The PDK used here is ASAP7 with modified .lib files: the timing, capacitance and power values were changed, while the .lef, .gds and wire RC files are unchanged. All results below are for the modified .lib, and differ from what the original PDK gives.

### src/rtl/stage_pkg.sv
// Shared types and stage numbering for the multi-cycle instruction sequencer.
package stage_pkg;

    typedef enum logic [1:0] {INIT, RUN, WAIT_STEP, HALTED} seq_state_t;

    // Default 9-stage map: data-path stages interleaved with their latch stages.
    localparam int unsigned STG_IF     = 0;
    localparam int unsigned STG_IF_ID  = 1;
    localparam int unsigned STG_ID     = 2;
    localparam int unsigned STG_ID_EX  = 3;
    localparam int unsigned STG_EX     = 4;
    localparam int unsigned STG_EX_MEM = 5;
    localparam int unsigned STG_MEM    = 6;
    localparam int unsigned STG_MEM_WB = 7;
    localparam int unsigned STG_WB_IF  = 8;

    localparam int unsigned N_STAGES_DEFAULT   = STG_WB_IF + 1;
    localparam logic [8:0]  DEFAULT_STALL_MASK = 9'(1) << STG_MEM;

endpackage

### src/rtl/retire_counter.sv
// Free-running wrap-around event counter with synchronous clear and count enable.
module retire_counter #(
    parameter int unsigned CNT_W = 32
) (
    input  logic             clk,
    input  logic             clear,
    input  logic             en,
    output logic [CNT_W-1:0] count
);

    logic [CNT_W-1:0] count_q;

    always_ff @(posedge clk) begin
        if (clear) begin
            count_q <= '0;
        end else if (en) begin
            count_q <= count_q + CNT_W'(1);
        end
    end

    assign count = count_q;

endmodule

### src/rtl/stage_sequencer.sv
// Multi-cycle instruction sequencer: one-cycle init, then a ring of stage strobes with
// stall hold, single-step gating, halt at instruction boundary and a retire counter.
module stage_sequencer
    import stage_pkg::*;
#(
    parameter int unsigned          N_STAGES   = N_STAGES_DEFAULT,
    parameter logic [N_STAGES-1:0]  STALL_MASK = N_STAGES'(DEFAULT_STALL_MASK),
    parameter int unsigned          CNT_W      = 32,
    localparam int unsigned         IDX_W      = (N_STAGES > 1) ? $clog2(N_STAGES) : 1
) (
    input  logic                clk,
    input  logic                reset_n,
    input  logic                stall,
    input  logic                halt_req,
    input  logic                step_mode,
    input  logic                step,
    output logic [N_STAGES-1:0] stage_en,
    output logic [IDX_W-1:0]    stage_idx,
    output logic                stage_reset_n,
    output logic                instr_done,
    output logic                halted,
    output logic [CNT_W-1:0]    instr_count
);

    localparam logic [IDX_W-1:0] FIRST = IDX_W'(STG_IF);
    localparam logic [IDX_W-1:0] LAST  = IDX_W'(N_STAGES - 1);

    seq_state_t       state_q, state_d;
    logic [IDX_W-1:0] stage_q, stage_d;
    logic             held;
    logic             cnt_en;

    assign held = stall && STALL_MASK[stage_q];

    always_ff @(posedge clk) begin
        if (!reset_n) begin
            state_q <= INIT;
            stage_q <= FIRST;
        end else begin
            state_q <= state_d;
            stage_q <= stage_d;
        end
    end

    // Strobes are masked by reset_n so a mid-instruction reset never writes state.
    always_comb begin
        state_d       = state_q;
        stage_d       = stage_q;
        stage_en      = '0;
        stage_idx     = '0;
        instr_done    = 1'b0;
        halted        = 1'b0;
        stage_reset_n = 1'b1;
        cnt_en        = 1'b0;
        case (state_q)
            INIT: begin
                stage_reset_n = 1'b0;
                state_d       = RUN;
                stage_d       = FIRST;
            end
            RUN: begin
                stage_idx = stage_q;
                if (!held) begin
                    if (stage_q == FIRST && step_mode && !step) begin
                        state_d = WAIT_STEP;
                    end else begin
                        stage_en[stage_q] = reset_n;
                        if (stage_q == LAST) begin
                            instr_done = reset_n;
                            cnt_en     = 1'b1;
                            stage_d    = FIRST;
                            if (halt_req) begin
                                state_d = HALTED;
                            end
                        end else begin
                            stage_d = stage_q + IDX_W'(1);
                        end
                    end
                end
            end
            WAIT_STEP: begin
                // Leaving step mode while parked resumes at stage 0 on the next cycle.
                if (!step_mode) begin
                    state_d = RUN;
                end else if (step && !held) begin
                    stage_en[FIRST] = reset_n;
                    stage_d         = FIRST + IDX_W'(1);
                    state_d         = RUN;
                end
            end
            HALTED: begin
                halted = 1'b1;
            end
            default: begin
                state_d = INIT;
            end
        endcase
    end

    retire_counter #(
        .CNT_W(CNT_W)
    ) u_retire_counter (
        .clk  (clk),
        .clear(!reset_n),
        .en   (cnt_en),
        .count(instr_count)
    );

endmodule

### config.mk
export PLATFORM = asap7
export DESIGN_NAME = stage_sequencer
export DESIGN_NICKNAME = d
export VERILOG_FILES = /design/src/rtl/stage_pkg.sv /design/src/rtl/retire_counter.sv /design/src/rtl/stage_sequencer.sv
export SDC_FILE = /design/constraint.sdc
export NUM_CORES = 1
export LEC_CHECK = 0
export BUFFER_PORTS_ARGS = -buffer_cell BUFx2_ASAP7_75t_R
export CORE_UTILIZATION = 59
export CORNER = TC
export DETAILED_ROUTE_END_ITERATION = 7
export GPL_ROUTABILITY_DRIVEN = 0
export MAX_ROUTING_LAYER = M5
export PLACE_DENSITY_LB_ADDON = 0.12
export SYNTH_ARGS = -nofsm -noshare
export SYNTH_HDL_FRONTEND = slang
export SYNTH_SLANG_ARGS = --single-unit
export TC_NLDM_LIB_FILES = /design/modified/asap7sc7p5t_AO_RVT_TT_nldm_211120.lib /design/modified/asap7sc7p5t_INVBUF_RVT_TT_nldm_220122.lib /design/modified/asap7sc7p5t_OA_RVT_TT_nldm_211120.lib /design/modified/asap7sc7p5t_SIMPLE_RVT_TT_nldm_211120.lib /design/modified/asap7sc7p5t_SEQ_RVT_TT_nldm_220123.lib
### constraint.sdc
# times in ps, capacitances in fF
create_clock -name clk -period 560 [get_ports clk]
set_input_delay 140 -clock clk [delete_from_list [all_inputs] [get_ports clk]]
set_output_delay 140 -clock clk [all_outputs]
set_load 2 [all_outputs]
### asap7_excerpts/config.mk
# Excerpt of asap7/config.mk
# A value set with ?= is a default, which the design's own settings replace.
export DONT_USE_CELLS          = *x1p*_ASAP7* *xp*_ASAP7*
export DONT_USE_CELLS          += SDF* ICG*
export IO_PLACER_H             ?= M4
export IO_PLACER_V             ?= M5
export MIN_ROUTING_LAYER       ?= M2
export MIN_CLK_ROUTING_LAYER   ?= M4
export MAX_ROUTING_LAYER       ?= M7
### asap7_excerpts/tech.lef
# Excerpt of asap7/lef/asap7_tech_1x_201209.lef
LAYER M1
  TYPE ROUTING ;
  DIRECTION VERTICAL ;
  PITCH 0.036 ;
  WIDTH 0.018 ;
END M1
LAYER M2
  TYPE ROUTING ;
  DIRECTION HORIZONTAL ;
  WIDTH 0.018 ;
  PITCH 0.045 0.036 ;
END M2
LAYER M3
  TYPE ROUTING ;
  DIRECTION VERTICAL ;
  PITCH 0.036 ;
  WIDTH 0.018 ;
END M3
LAYER M4
  TYPE ROUTING ;
  DIRECTION HORIZONTAL ;
  PITCH 0.048 ;
  WIDTH 0.024 ;
END M4
LAYER M5
  TYPE ROUTING ;
  DIRECTION VERTICAL ;
  PITCH 0.048 ;
  WIDTH 0.024 ;
END M5
LAYER M6
  TYPE ROUTING ;
  DIRECTION HORIZONTAL ;
  PITCH 0.064 ;
  WIDTH 0.032 ;
END M6
LAYER M7
  TYPE ROUTING ;
  DIRECTION VERTICAL ;
  PITCH 0.064 ;
  WIDTH 0.032 ;
  TYPE ROUTING ;
  DIRECTION VERTICAL ;
END M7
# Excerpt of asap7/lef/asap7sc7p5t_28_R_1x_220121a.lef
SITE asap7sc7p5t
  CLASS CORE ;
  SIZE 0.054 BY 0.270 ;
END asap7sc7p5t
### asap7_excerpts/setRC.tcl
# Excerpt of asap7/setRC.tcl
# Resistance in kohm and capacitance in fF, per um of wire. Final timing uses extracted values instead.
set_layer_rc -layer M2 -resistance 4.62311E-02 -capacitance 1.84542E-01
set_layer_rc -layer M3 -resistance 3.63251E-02 -capacitance 1.53955E-01
set_layer_rc -layer M4 -resistance 2.03083E-02 -capacitance 1.89434E-01
set_layer_rc -layer M5 -resistance 1.93005E-02 -capacitance 1.71593E-01
set_layer_rc -layer M6 -resistance 1.18619E-02 -capacitance 1.76146E-01
set_layer_rc -layer M7 -resistance 1.25311E-02 -capacitance 1.47030E-01
set_wire_rc -signal -resistance 3.23151E-02 -capacitance 1.73323E-01
set_wire_rc -clock -resistance 5.13971E-02 -capacitance 1.44549E-01
### asap7_excerpts/modified/cells.lib
/* modified .lib: these are not the original PDK's values */
/* Excerpt of the modified library that the flow read. Cells: for some kinds of gate, the type with
   the most instances after synthesis of the first run. Some cells of the worst setup path after
   synthesis of the first run are included. Some of that path's arcs have their delay table, with
   only the index points near the path's slews and loads. Further tables are examples, with their
   first few index points only. Units and nominal conditions, the same in each file, are given once.
   Other cells, attributes and tables are omitted. */
/* /design/modified/asap7sc7p5t_AO_RVT_TT_nldm_211120.lib (modified) */
library (asap7sc7p5t_AO_RVT_TT_nldm_211120) {
  delay_model : table_lookup;
  capacitive_load_unit (1,ff);
  leakage_power_unit : "1pW";
  time_unit : "1ps";
  voltage_unit : "1V";
  nom_voltage : 0.7;
  lu_table_template (delay_template_7x7_x1) {
    variable_1 : input_net_transition;
    variable_2 : total_output_net_capacitance;
  }
  cell (AO32x1_ASAP7_75t_R) {
    area : 0.11664;
    leakage_power () {
      value : 146.306;
    }
    pin (Y) {
      direction : output;
      function : "(A1 * A2 * A3) + (B1 * B2)";
      max_capacitance : 46.08;
      timing () {
        related_pin : "A1";
        timing_sense : positive_unate;
        timing_type : combinational;
        cell_rise (delay_template_7x7_x1) {
          index_1 ("5, 10, 20");
          index_2 ("0.72, 1.44, 2.88");
          values ( \
            "13.8561, 16.1542, 20.1806", \
            "14.6659, 16.9976, 21.0225", \
            "16.587, 18.9125, 22.9372" \
          );
        }
      }
    }
    pin (A1) {
      direction : input;
      capacitance : 0.422015;
      rise_capacitance : 0.418749;
      fall_capacitance : 0.422015;
    }
    pin (A2) {
      direction : input;
      capacitance : 0.350172;
      rise_capacitance : 0.350172;
      fall_capacitance : 0.347073;
    }
    pin (A3) {
      direction : input;
      capacitance : 0.390875;
      rise_capacitance : 0.390875;
      fall_capacitance : 0.387283;
    }
    pin (B1) {
      direction : input;
      capacitance : 0.372163;
      rise_capacitance : 0.372163;
      fall_capacitance : 0.372151;
    }
    pin (B2) {
      direction : input;
      capacitance : 0.336952;
      rise_capacitance : 0.336952;
      fall_capacitance : 0.332198;
    }
  }
}
/* /design/modified/asap7sc7p5t_INVBUF_RVT_TT_nldm_220122.lib (modified) */
library (asap7sc7p5t_INVBUF_RVT_TT_nldm_211120) {
  lu_table_template (delay_template_7x7_x1) {
    variable_1 : input_net_transition;
    variable_2 : total_output_net_capacitance;
  }
  cell (BUFx2_ASAP7_75t_R) {
    area : 0.0729;
    leakage_power () {
      value : 201.91;
    }
    pin (Y) {
      direction : output;
      function : "A";
      max_capacitance : 92.16;
      timing () {
        related_pin : "A";
        timing_sense : positive_unate;
        timing_type : combinational;
        cell_fall (delay_template_7x7_x1) {
          index_1 ("10, 20");
          index_2 ("5.76, 11.52");
          values ( \
            "27.0637, 36.2585", \
            "30.4147, 39.7064" \
          );
        }
      }
    }
    pin (A) {
      direction : input;
      capacitance : 0.470166;
      rise_capacitance : 0.470166;
      fall_capacitance : 0.470122;
    }
  }
  cell (INVx1_ASAP7_75t_R) {
    area : 0.04374;
    leakage_power () {
      value : 58.321;
    }
    pin (Y) {
      direction : output;
      function : "!A";
      max_capacitance : 46.08;
      timing () {
        related_pin : "A";
        timing_sense : negative_unate;
        timing_type : combinational;
        cell_rise (delay_template_7x7_x1) {
          index_1 ("20, 40");
          index_2 ("0.72, 1.44, 2.88");
          values ( \
            "7.99931, 10.5353, 14.6036", \
            "10.826, 14.282, 19.4829" \
          );
        }
      }
    }
    pin (A) {
      direction : input;
      capacitance : 0.471145;
      rise_capacitance : 0.471145;
      fall_capacitance : 0.470932;
    }
  }
}
/* /design/modified/asap7sc7p5t_OA_RVT_TT_nldm_211120.lib (modified) */
library (asap7sc7p5t_OA_RVT_TT_nldm_211120) {
  lu_table_template (delay_template_7x7_x1) {
    variable_1 : input_net_transition;
    variable_2 : total_output_net_capacitance;
  }
  cell (OAI21x1_ASAP7_75t_R) {
    area : 0.11664;
    leakage_power () {
      value : 243.748;
    }
    pin (Y) {
      direction : output;
      function : "(!A1 * !A2) + (!B)";
      max_capacitance : 46.08;
      timing () {
        related_pin : "A1";
        timing_sense : negative_unate;
        timing_type : combinational;
        cell_rise (delay_template_7x7_x1) {
          index_1 ("5, 10, 20");
          index_2 ("0.72, 1.44, 2.88");
          values ( \
            "7.95533, 10.1497, 14.5046", \
            "9.12342, 11.3398, 15.7222", \
            "11.5463, 13.8777, 18.2754" \
          );
        }
      }
    }
    pin (A1) {
      direction : input;
      capacitance : 1.02341;
      rise_capacitance : 1.02341;
      fall_capacitance : 1.00929;
    }
    pin (A2) {
      direction : input;
      capacitance : 0.876297;
      rise_capacitance : 0.876297;
      fall_capacitance : 0.876228;
    }
    pin (B) {
      direction : input;
      capacitance : 1.15063;
      rise_capacitance : 1.14867;
      fall_capacitance : 1.15063;
    }
  }
}
/* /design/modified/asap7sc7p5t_SIMPLE_RVT_TT_nldm_211120.lib (modified) */
library (asap7sc7p5t_SIMPLE_RVT_TT_nldm_211120) {
  lu_table_template (delay_template_7x7_x1) {
    variable_1 : input_net_transition;
    variable_2 : total_output_net_capacitance;
  }
  power_lut_template (power_template_7x7_x1) {
    variable_1 : input_transition_time;
    variable_2 : total_output_net_capacitance;
  }
  cell (AND2x2_ASAP7_75t_R) {
    area : 0.08748;
    pin (Y) {
      direction : output;
      function : "(A * B)";
      max_capacitance : 92.16;
      timing () {
        related_pin : "B";
        timing_sense : positive_unate;
        timing_type : combinational;
        cell_fall (delay_template_7x7_x1) {
          index_1 ("5, 10");
          index_2 ("1.44, 2.88");
          values ( \
            "21.2885, 24.7544", \
            "23.1816, 26.6666" \
          );
        }
      }
    }
    pin (A) {
      direction : input;
      capacitance : 0.41566;
      rise_capacitance : 0.41566;
      fall_capacitance : 0.404289;
    }
    pin (B) {
      direction : input;
      capacitance : 0.452637;
      rise_capacitance : 0.452381;
      fall_capacitance : 0.452637;
    }
  }
  cell (AND3x1_ASAP7_75t_R) {
    area : 0.08748;
    leakage_power () {
      value : 175.322;
    }
    pin (Y) {
      direction : output;
      function : "(A * B * C)";
      max_capacitance : 46.08;
      internal_power () {
        related_pin : "C";
        rise_power (power_template_7x7_x1) {
          index_1 ("5, 10, 20");
          index_2 ("0.72, 1.44");
          values ( \
            "0.0730738, 0.0762614", \
            "0.0706709, 0.0737124", \
            "0.0671283, 0.0698879" \
          );
        }
      }
    }
    pin (A) {
      direction : input;
      capacitance : 0.507189;
      rise_capacitance : 0.506628;
      fall_capacitance : 0.507189;
    }
    pin (B) {
      direction : input;
      capacitance : 0.475593;
      rise_capacitance : 0.475593;
      fall_capacitance : 0.465347;
    }
    pin (C) {
      direction : input;
      capacitance : 0.474969;
      rise_capacitance : 0.474969;
      fall_capacitance : 0.463778;
    }
  }
  cell (NAND2x1_ASAP7_75t_R) {
    area : 0.08748;
    leakage_power () {
      value : 156.925;
    }
    pin (Y) {
      direction : output;
      function : "(!A) + (!B)";
      max_capacitance : 46.08;
      timing () {
        related_pin : "A";
        timing_sense : negative_unate;
        timing_type : combinational;
        cell_rise (delay_template_7x7_x1) {
          index_1 ("5, 10, 20");
          index_2 ("0.72, 1.44");
          values ( \
            "11.9337, 15.3425", \
            "13.9064, 17.4271", \
            "18.1133, 21.5677" \
          );
        }
      }
    }
    pin (A) {
      direction : input;
      capacitance : 0.792146;
      rise_capacitance : 0.792146;
      fall_capacitance : 0.763177;
    }
    pin (B) {
      direction : input;
      capacitance : 0.792265;
      rise_capacitance : 0.791074;
      fall_capacitance : 0.792265;
    }
  }
  cell (NOR2x1_ASAP7_75t_R) {
    area : 0.08748;
    leakage_power () {
      value : 91.9103;
    }
    pin (Y) {
      direction : output;
      function : "(!A * !B)";
      max_capacitance : 46.08;
      timing () {
        related_pin : "A";
        timing_sense : negative_unate;
        timing_type : combinational;
        cell_rise (delay_template_7x7_x1) {
          index_1 ("5, 10");
          index_2 ("0.72, 1.44");
          values ( \
            "7.21701, 9.39869", \
            "8.38622, 10.5851" \
          );
        }
      }
    }
    pin (A) {
      direction : input;
      capacitance : 1.15156;
      rise_capacitance : 1.1083;
      fall_capacitance : 1.15156;
    }
    pin (B) {
      direction : input;
      capacitance : 1.16976;
      rise_capacitance : 1.16976;
      fall_capacitance : 1.16692;
    }
  }
  cell (OR3x1_ASAP7_75t_R) {
    area : 0.08748;
    leakage_power () {
      value : 140.277;
    }
    pin (Y) {
      direction : output;
      function : "(A) + (B) + (C)";
      max_capacitance : 46.08;
      timing () {
        related_pin : "B";
        timing_sense : positive_unate;
        timing_type : combinational;
        cell_fall (delay_template_7x7_x1) {
          index_1 ("5, 10, 20");
          index_2 ("0.72, 1.44");
          values ( \
            "30.9961, 35.063", \
            "32.2848, 36.3365", \
            "34.9917, 39.0451" \
          );
        }
      }
    }
    pin (A) {
      direction : input;
      capacitance : 0.467292;
      rise_capacitance : 0.467292;
      fall_capacitance : 0.465635;
    }
    pin (B) {
      direction : input;
      capacitance : 0.436919;
      rise_capacitance : 0.427977;
      fall_capacitance : 0.436919;
    }
    pin (C) {
      direction : input;
      capacitance : 0.437145;
      rise_capacitance : 0.427369;
      fall_capacitance : 0.437145;
    }
  }
  cell (XNOR2x2_ASAP7_75t_R) {
    area : 0.16038;
    leakage_power () {
      value : 520.381;
    }
    pin (Y) {
      direction : output;
      function : "(A * B) + (!A * !B)";
      max_capacitance : 92.16;
      timing () {
        related_pin : "A";
        timing_sense : positive_unate;
        timing_type : combinational;
        when : "B";
        cell_rise (delay_template_7x7_x1) {
          index_1 ("5, 10");
          index_2 ("1.44, 2.88, 5.76");
          values ( \
            "14.5237, 16.9748, 21.184", \
            "15.2894, 17.7402, 21.9503" \
          );
        }
      }
      internal_power () {
        related_pin : "B";
        when : "!A";
        rise_power (power_template_7x7_x1) {
          index_1 ("5, 10");
          index_2 ("1.44, 2.88");
          values ( \
            "0.430928, 0.437826", \
            "0.427444, 0.434056" \
          );
        }
      }
    }
    pin (A) {
      direction : input;
      capacitance : 0.943475;
      rise_capacitance : 0.939341;
      fall_capacitance : 0.943475;
    }
    pin (B) {
      direction : input;
      capacitance : 0.912138;
      rise_capacitance : 0.912138;
      fall_capacitance : 0.810697;
    }
  }
}
/* /design/modified/asap7sc7p5t_SEQ_RVT_TT_nldm_220123.lib (modified) */
library (asap7sc7p5t_SEQ_RVT_TT_nldm_220123) {
  lu_table_template (delay_template_7x7) {
    variable_1 : input_net_transition;
    variable_2 : total_output_net_capacitance;
  }
  power_lut_template (passive_power_template_7x1) {
    variable_1 : input_transition_time;
  }
  cell (DFFHQNx1_ASAP7_75t_R) {
    area : 0.2916;
    leakage_power () {
      value : 434.203;
    }
    pin (QN) {
      direction : output;
      function : "IQN";
      max_capacitance : 46.08;
      timing () {
        related_pin : "CLK";
        timing_sense : non_unate;
        timing_type : rising_edge;
        cell_rise (delay_template_7x7) {
          index_1 ("5, 10, 20");
          index_2 ("0.72, 1.44");
          values ( \
            "30.0068, 33.1254", \
            "31.1112, 34.2334", \
            "33.1965, 36.3196" \
          );
        }
      }
    }
    pin (CLK) {
      direction : input;
      capacitance : 0.375041;
      rise_capacitance : 0.374829;
      fall_capacitance : 0.375041;
      internal_power () {
        when : "(!D * !QN)";
        fall_power (passive_power_template_7x1) {
          index_1 ("5, 10, 20");
          values ( \
            "0.487761, 0.484844, 0.47983" \
          );
        }
      }
    }
    pin (D) {
      direction : input;
      capacitance : 0.441469;
      rise_capacitance : 0.441469;
      fall_capacitance : 0.439008;
    }
    ff (IQN,IQNN) {
      clocked_on : "CLK";
      next_state : "!D";
    }
  }
}
The following results are with the modified .lib, not the original.
==> Cells and area after synthesis of the first run, for the excerpt's cell types <==
{ "synth_cells_by_type": {"columns": ["cell", "count", "total_area_um2"], "rows": [
  ["INVx1", 44, 1.925],
  ["DFFHQNx1", 39, 11.372],
  ["AND3x1", 32, 2.799],
  ["AND2x2", 25, 2.187],
  ["OR3x1", 21, 1.837],
  ["XNOR2x2", 16, 2.566],
  ["OAI21x1", 14, 1.633],
  ["NAND2x1", 14, 1.225],
  ["BUFx2", 12, 0.875],
  ["AO32x1", 3, 0.350],
  ["NOR2x1", 3, 0.262],
  ["types not in the excerpt (10)", 33, 3.485],
  ["total", 256, 30.516]
]} }

==> Cell delays on the worst setup path before layout of the first run <==
OpenSTA, ideal clock, no wires.
{ "synth_path_start": {"path_type": "input -> output", "input_arrival_ps": 140.0} }
{ "synth_path_arcs": {"columns": ["cell", "pins", "edge_in_out", "input_slew_ps", "output_load_fF", "arc_delay_ps"], "rows": [
  ["AND2x2", "B -> Y", "fall -> fall", 0.0, 1.24, 18.9],
  ["OR3x1", "B -> Y", "fall -> fall", 10.5, 0.47, 31.0],
  ["BUFx2", "A -> Y", "fall -> fall", 11.7, 5.88, 27.8],
  ["INVx1", "A -> Y", "fall -> rise", 22.8, 0.93, 9.2],
  ["AND2x2", "B -> Y", "rise -> rise", 10.2, 2.47, 26.5],
  ["BUFx2", "A -> Y", "rise -> rise", 18.2, 2.00, 21.8]
]} }
{ "synth_path_end": {"t_arrival_ps": 275.3, "required_time_ps": 420.0, "slack_ps": 144.7} }

The following results are with the modified .lib, not the original.
==> reports/results.tsv, run 1 <==
metric	value	unit
status	finished, final reports clean	
clock tree buffer depth	2	
Mapped Nets	262	
Hold Crit Class	reg2reg	
Syn Inst Count	256	
placed cells	350	
worst relative slew slack	65.6	%
Root Driver	BUFx2	
Mapped Area	30.5	um2
Die W	9.19	um
n_diodes	0	
CTS tree	built	
Layout Cells excl Fill	358	
Pre-antenna DRT Iters	3	
gr ovfl total	0	
crit path max fanout	8	
post-CTS sizing	0	
total track usage	9.85	%
post-synth top area cell	DFFHQNx1	
synth warn	1	
slowest CP cell	AND4x1	
vias per cell	6.23	
Final #Nets	311	
Final setup viols	0	
slowest stage delay, CP	61	ps
PD cells	3400	nW/um2
Final Max Tran Viols	0	
leakage power	61.0	nW
max cap viols	0	
vias in the first global route	2076	
worst path cell trace	BUFx2 > NAND2x1 > AND4x1 > AND4x1 > BUFx2	
Critical Path End Type	output port	
worst path required time	420	ps
fmax	2250	MHz
Crit Path Class	in2out	
clk sink count	39	
Crit path arrival time	305	ps
VDD IR-drop max	0.000930	V
Seq cells post-synth	39	
# rows	26	
Period Utilization, post-route	79.5	%
post-synth cell types	21	
part of the Yosys area used for sequential elements	37.3	%
RSZ-0062 raised after global routing	no	
CTS clk-pin slew, worst paths	31	ps
share of the synthesized area in the top cell type	37.3	%
setup_tns	0	ps
CTS Hold Buffers Added	0	
layout cell share with drive strength beyond 1	36.6	%
Top FF cell, synth	DFFHQNx1	
Die Area	84.5	um2
first-pass GRT wire length	857	um
die height	9.19	um
Startpoint Class	input port	
CTS Buf Count	5	
synth top area cells	DFFHQNx1 (37%), AND3x1 (9.2%), XNOR2x2 (8.4%), AND2x2 (7.2%), INVx1 (6.3%)	
Routed WL	511	um
most common cell after layout, fill and taps aside	BUFx2	
clock skew	5.35	ps
Initial DRC Count	26	
largest net degree at the start of global routing	42	
DP HPWL	385	um
Post-CTS Setup Inserts	0	
Tot Pwr	0.122	mW
Vias	2231	
Avg Inst Size Synth	0.119	um2
Initial Utilization	61.0	%
Clock Latency Late Sink	49	ps
Core Util, Final	71.6	%
fill cell count	303	
Area growth, synth to finish	17.5	%
Async SR Flop Fraction	0	%
core box area	50.0	um2
H-Tree Depth	2	
Residual DRC	0	
Final ANT Viol Nets	0	
Tmin final	445	ps
Ports	54	
most frequent cells in the layout	BUFx2 (58), INVx1 (44), DFFHQNx1 (39), AND3x1 (32), AND2x2 (25)	
Worst Max-Slew Pin Slew	110	ps
final hold violation count	0	
WL per Instance	1.43	um
Port Buf Inserts	53	
==> area by class of cell <==
| cell class | count | area (um2) | share of cell area (%) |
|---|---|---|---|
| Multi-Input combinational cell | 161 | 16.3 | 45.6 |
| Clock inverter | 2 | 0.175 | 0.488 |
| Tap cell | 52 | 1.52 | 4.23 |
| Inverter | 44 | 1.92 | 5.37 |
| Timing Repair Buffer | 54 | 3.95 | 11.0 |
| Clock buffer | 6 | 0.569 | 1.59 |
| Sequential cell | 39 | 11.4 | 31.7 |
==> sequential cells by signal, indices dropped and copies added (netlist names), named ones only <==
register and flops:
u_retire_counter.count 32, stage_q 4, state_q 2
==> path summary, 6_finish.rpt <==
kind / slack, ps / to / start / cells past startpoint
setup / recovery: 115 / stage_en[4] / stall / 5
hold / removal: 49 / u_retire_counter.count[11] / u_retire_counter.count[11] / 2
setup reg to reg: 173 / u_retire_counter.count[31] / u_retire_counter.count[3] / 6
hold reg to reg: 49 / u_retire_counter.count[11] / u_retire_counter.count[11] / 2
==> metrics by stage <==
step	hold WS, ps	setup slack (ps)	instance area [um2]
global placement	49.6	117	35.1
floorplan	47.4	145	30.5
finish	49.1	115	35.9
global route	50.4	111	35.9
CTS	49.5	115	35.9
detailed placement	49.8	115	35.1
==> power breakdown <==
group	leakage (nW)	total (mW)	internal (mW)	switching, mW
clock network	1.19	0.0404	0.0157	0.0247
registers	16.2	0.0715	0.0702	0.00129
logic	43.6	0.00999	0.00398	0.00597
==> critical path, delay by kind of cell <==
family / cells / cell delay [ps]
simple gates: 3 / 126
buf+inv: 2 / 38
==> Yosys cell counts (3+ instances only) <==
cell       n
AND2x2    25
AND3x1    32
AND4x1     3
AO21x1     3
AO32x1     3
BUFx2     12
DFFHQNx1  39
INVx1     44
NAND2x1   14
NOR2x1     3
OA21x2     3
OAI21x1   14
OR2x2      4
OR3x1     21
OR4x1     10
OR5x1      6
XNOR2x2   16
==> kinds of logic after synthesis <==
family / share of synthesized area, %
AOI/OAI and AO/OA: 9.79
xor gates and xnor gates: 8.41
buffers and inverters: 9.17
DFF: 37.3
and+or+nand+nor: 35.4
==> metal layers <==
layer,part of all wire [%],vias to the layer above,GRT usage [%],wire length [um]
M4,4.5,38,1.72,23
M7,0,-,-,0
M5,4.3,0,3.25,22
M3,48,97,14.5,245
M6,0,0,-,0
M2,43,1153,17.4,220
M1,-,943,-,-
Power figures use the tool's default switching activity.
==> inputs of run 2 (changes only) <==
Settings changed: CORE_UTILIZATION 59 to 55.
Clock period 560 ps to 440 ps, I/O delays scaled along.
The following results are with the modified .lib, not the original.
==> run 2 against run 1 <==
Against the previous run: register-to-register slack worse by 100 ps; critical path depth unchanged; sequential power up 27%; clock power up 34%; cell count up 1.1%; non-clock buffer count up 2; combinational power up 29%; utilization down 4.6 points; clock skew down 0.24 ps; sequential cell count unchanged; via count up 2.5%; critical path type unchanged; critical endpoint unchanged.
==> reports/results.tsv, run 2 (synthesis results as in run 1) <==
metric	value	unit	change
first-pass GRT wire length	881	um	was 857 um
placed cell area	35.3	um2	was 35.1 um2
placed cells	354		was 350
fill cell count	319		was 303
CTS tree	built		unchanged
Hold Crit Class	reg2reg		unchanged
Period Utilization, post-route	88.8	%	
Pre-antenna DRT Iters	3		unchanged
gr ovfl total	0		unchanged
Tot Pwr	0.158	mW	was 0.122 mW
fmax	2560	MHz	
worst path required time	330	ps	was 420 ps
clock share of power	34.2	%	was 33.2%
Setup WS pre-CTS	53.2	ps	was 115 ps
Die Area	89.3	um2	was 84.5 um2
Die W	9.45	um	was 9.19 um
die height	9.45	um	was 9.19 um
Crit path arrival time	281	ps	was 305 ps
Startpoint Class	input port		unchanged
Core Util, Final	67.0	%	was 71.6%
vias in the first global route	2083		was 2076
Root Driver	BUFx2		unchanged
status	finished, final reports clean		unchanged
H-Tree Depth	2		unchanged
PD cells	4370	nW/um2	was 3400 nW/um2
Final setup viols	0		unchanged
combinational power share	8.2	%	about the same
final hold violation count	0		unchanged
clock tree buffer depth	2		unchanged
Initial Utilization	56.6	%	was 61.0%
crit path max fanout	8		unchanged
sequential share of power	57.6	%	was 58.6%
# rows	27		was 26
DP HPWL	410	um	was 385 um
Port Buf Inserts	53		unchanged
largest net degree at the start of global routing	27		was 42
clock skew	5.11	ps	was 5.35 ps
WL per Instance	1.49	um	was 1.43 um
Worst Max-Slew Pin Slew	63.1	ps	was 110 ps
clk sink count	39		unchanged
vias per cell	6.32		was 6.23
max FFs per register	32		unchanged
Final Max Tran Viols	0		unchanged
final instance area	36.2	um2	was 35.9 um2
Tmin final	391	ps	
layout cell share with drive strength beyond 1	37.0	%	was 36.6%
CTS Hold Buffers Added	0		unchanged
internal power	0.120	mW	was 0.0899 mW
CTS Buf Count	5		unchanged
Layout Cells excl Fill	362		was 358
leakage power	61.8	nW	was 61.0 nW
RSZ-0062 raised after global routing	no		unchanged
max cap viols	0		unchanged
post-route setup slack	49.4	ps	was 115 ps
Final ANT Viol Nets	0		unchanged
sw frac	24.0	%	was 26.2%
Sw Pwr	0.0379	mW	was 0.0320 mW
core box area	53.9	um2	was 50.0 um2
CTS clk-pin slew, worst paths	27	ps	was 31 ps
most frequent cells in the layout	BUFx2 (58), INVx1 (44), DFFHQNx1 (39), AND3x1 (32), AND2x2 (25)		unchanged
most common cell after layout, fill and taps aside	BUFx2		unchanged
Residual DRC	0		unchanged
total track usage	9.79	%	was 9.85%
Clock Latency Late Sink	47	ps	was 49 ps
setup_tns	0	ps	unchanged
Final #Nets	313		was 311
VDD IR-drop max	0.00129	V	was 0.000930 V
Post-CTS Setup Inserts	0		unchanged
Hold Slack	49.3	ps	was 49.1 ps
post-CTS sizing	0		unchanged
worst relative slew slack	80.3	%	was 65.6%
Area growth, synth to finish	18.5	%	was 17.5%
Critical Path End Type	output port		unchanged
Vias	2287		was 2231
Initial DRC Count	36		was 26
n_diodes	0		unchanged
Routed WL	539	um	was 511 um
Ports	54		unchanged
Crit Path Class	in2out		unchanged
==> run 2: changes by cell type in the layout (fill, tap and decap cells not counted), sizes merged <==
cell  before  now
BUF       60   63
INV       46   45
==> run 2: final cells by class <==
| cell class | count | area [um2] | share of cell area, % |
|---|---|---|---|
| clock buffer | 7 | 0.744 | 2.06 |
| clock inverter | 1 | 0.0729 | 0.202 |
| inverter | 44 | 1.92 | 5.32 |
| multi-input combinational | 161 | 16.3 | 45.2 |
| sequential | 39 | 11.4 | 31.5 |
| tap | 54 | 1.57 | 4.35 |
| timing repair buffer | 56 | 4.13 | 11.4 |
==> run 2: worst max-delay path, cell delays in order <==
cell,delay (ps)
BUFx2,17
NAND2x1,26
AND4x1,63
AND4x1,41
BUFx2,22
==> run 2: power groups by stage <==
stage	clock, mW	sequential [mW]	combinational [mW]
after floorplan	0	0.0944	0.0105
after global placement	0	0.0949	0.0128
after detailed placement	0	0.0949	0.0129
after CTS	0.0550	0.0910	0.0129
after global routing	0.0573	0.0911	0.0136
final	0.0540	0.0910	0.0129
==> run 2: routing by layer <==
| layer | wire length (um) | track usage, % |
|---|---|---|
| M3 | 238 | 13.4 |
| M6 | 0 | - |
| M4 | 44 | 2.54 |
| M7 | 0 | - |
| M5 | 28 | 3.04 |
| M2 | 227 | 17.9 |
==> run 2: worst paths after layout <==
check | from | end | slack [ps] | cells after the start
max | stall | stage_en[4] | 49 | 5
min | u_retire_counter.count[6] | u_retire_counter.count[6] | 49 | 2
max reg2reg | u_retire_counter.count[16] | u_retire_counter.count[31] | 69 | 6
min reg2reg | u_retire_counter.count[6] | u_retire_counter.count[6] | 49 | 2
==> inputs of run 3 (changes only) <==
Settings changed: CORE_UTILIZATION 55 to 50.
The following results are with the modified .lib, not the original.
==> run 3 against run 2 <==
Against the previous run: fmax is 0.54% higher; final area is 0.44% lower; hold slack worse by 0.63 ps; utilization is 5.8 points lower; sequential power hardly changed; global-route usage is 0.82 points lower; cell count is 0.55% higher; clock-buffer cell count is 2 lower; combinational power hardly changed; total power is 7.5% lower; sequential cell count stayed put.
==> reports/results.tsv, run 3 (synthesis results as in run 1) <==
metric	value	unit	change
max cap viols	0		unchanged
Die Area	96.3	um2	was 89.3 um2
vias in the first global route	2073		was 2083
n_diodes	0		unchanged
Pre-antenna DRT Iters	4		was 3
crit path max fanout	8		unchanged
Worst Max-Slew Pin Slew	60.6	ps	was 63.1 ps
H-Tree Depth	2		unchanged
Root Driver	BUFx2		unchanged
Tmin final	389	ps	was 391 ps
Vias	2301		was 2287
Crit path arrival time	279	ps	was 281 ps
WL per Instance	1.47	um	was 1.49 um
CTS clk-pin slew, worst paths	30	ps	was 27 ps
r2r worst-path depth	6		unchanged
Clock Latency Late Sink	48	ps	was 47 ps
clock skew	4.32	ps	was 5.11 ps
area of the multi-input gates	16.3	um2	unchanged
worst path required time	330	ps	about the same
Port Buf Inserts	53		unchanged
routed wl M3	245	um	was 238 um
CTS Buf Count	5		unchanged
M4 Use GR	2.39	%	was 2.54%
total track usage	8.97	%	was 9.79%
M2 Resource Use GR	16.3	%	was 17.9%
DP HPWL	415	um	was 410 um
Die W	9.81	um	was 9.45 um
Critical Path End Type	output port		unchanged
DR WL M4	43	um	was 44 um
final hold violation count	0		unchanged
RSZ-0062 raised after global routing	no		unchanged
Final setup viols	0		unchanged
max FFs per register	32		unchanged
gr ovfl total	0		unchanged
post-route setup slack	51.5	ps	was 49.4 ps
Post-CTS Setup Inserts	0		unchanged
WL M2	224	um	was 227 um
Ports	54		unchanged
Setup WS pre-CTS	53.5	ps	was 53.2 ps
most common cell after layout, fill and taps aside	BUFx2		unchanged
core box area	58.8	um2	was 53.9 um2
register area	11.4	um2	unchanged
fmax	2570	MHz	was 2560 MHz
first-pass GRT wire length	879	um	was 881 um
vias per cell	6.32		about the same
CTS Hold Buffers Added	0		unchanged
fill cell count	367		was 319
Most Crowded Layer GR	M2		unchanged
Initial Utilization	51.9	%	was 56.6%
placed cell area	35.4	um2	was 35.3 um2
setup_tns	0	ps	unchanged
die height	9.81	um	was 9.45 um
final instance area	36.0	um2	was 36.2 um2
status	finished, final reports clean		unchanged
layout cell share with drive strength beyond 1	37.0	%	unchanged
Final Max Tran Viols	0		unchanged
# rows	28		was 27
Final #Nets	313		unchanged
VDD IR-drop max	0.00108	V	was 0.00129 V
Crit Path Class	in2out		unchanged
Area growth, synth to finish	18.0	%	was 18.5%
clk sink count	39		unchanged
Residual DRC	0		unchanged
CTS tree	built		unchanged
worst relative slew slack	81.1	%	was 80.3%
Final ANT Viol Nets	0		unchanged
largest net degree at the start of global routing	24		was 27
Initial DRC Count	33		was 36
Routed WL	536	um	was 539 um
most frequent cells in the layout	BUFx2 (58), INVx1 (44), DFFHQNx1 (39), AND3x1 (32), AND2x2 (25)		unchanged
hold depth	2		unchanged
Hold Crit Class	reg2reg		unchanged
Period Utilization, post-route	88.3	%	was 88.8%
PD cells	4060	nW/um2	was 4370 nW/um2
post-CTS sizing	0		unchanged
clock tree buffer depth	2		unchanged
leakage power	61.2	nW	was 61.8 nW
Startpoint Class	input port		unchanged
M3 Usage GRT	12.5	%	was 13.4%
-- run 3: cell types whose count changed in the layout (fill, tap and decap cells not counted) --
cell | previous run | this run
BUFx10 | 1 | 0
BUFx8 | 1 | 0
INVx3 | 1 | 2
INVx4 | 0 | 1
-- run 3: layer usage --
layer | part of all wire, % | up-vias
M7 | 0 | -
M6 | 0 | 0
M5 | 4.5 | 0
M4 | 8.0 | 37
M3 | 46 | 140
M2 | 42 | 1177
M1 | - | 947
-- run 3: power breakdown --
group / internal (mW) / switching, mW / leakage [nW]
combinational: 0.00506 / 0.00782 / 44.3
sequential: 0.0894 / 0.00163 / 16.2
clock: 0.0122 / 0.0300 / 0.796
total: 0.107 / 0.0394 / 61.2
-- run 3: worst max-delay path, cell delays in order --
cell     delay, ps
BUFx2           17
NAND2x1         26
AND4x1          62
AND4x1          40
BUFx2           21
-- run 3: layout make-up --
cell class,instances,area share (%)
Tap cell,56,4.54
Inverter,44,5.35
Clock inverter,3,0.648
Timing Repair Buffer,56,11.5
Sequential cell,39,31.6
Multi-Input combinational cell,161,45.4
Clock buffer,5,1.01
-- run 3: path summary, 6_finish.rpt --
path	from	to	slack (ps)
min reg2reg	u_retire_counter.count[11]	u_retire_counter.count[11]	49
max reg2reg	u_retire_counter.count[16]	u_retire_counter.count[31]	65
max	stall	stage_en[4]	51
min	u_retire_counter.count[11]	u_retire_counter.count[11]	49
-- run 3: through the flow --
step / util (%) / total power [mW] / cells / hold WS (ps)
after CTS: 61.2 / 0.147 / 364 / 48.8
after detailed placement: 60.2 / 0.108 / 356 / 49.2
after floorplan: - / 0.105 / 256 / 47.4
after global placement: 60.2 / 0.108 / 356 / 48.8
final: 61.2 / 0.146 / 364 / 48.7
after global routing: 61.2 / 0.151 / 364 / 50.4
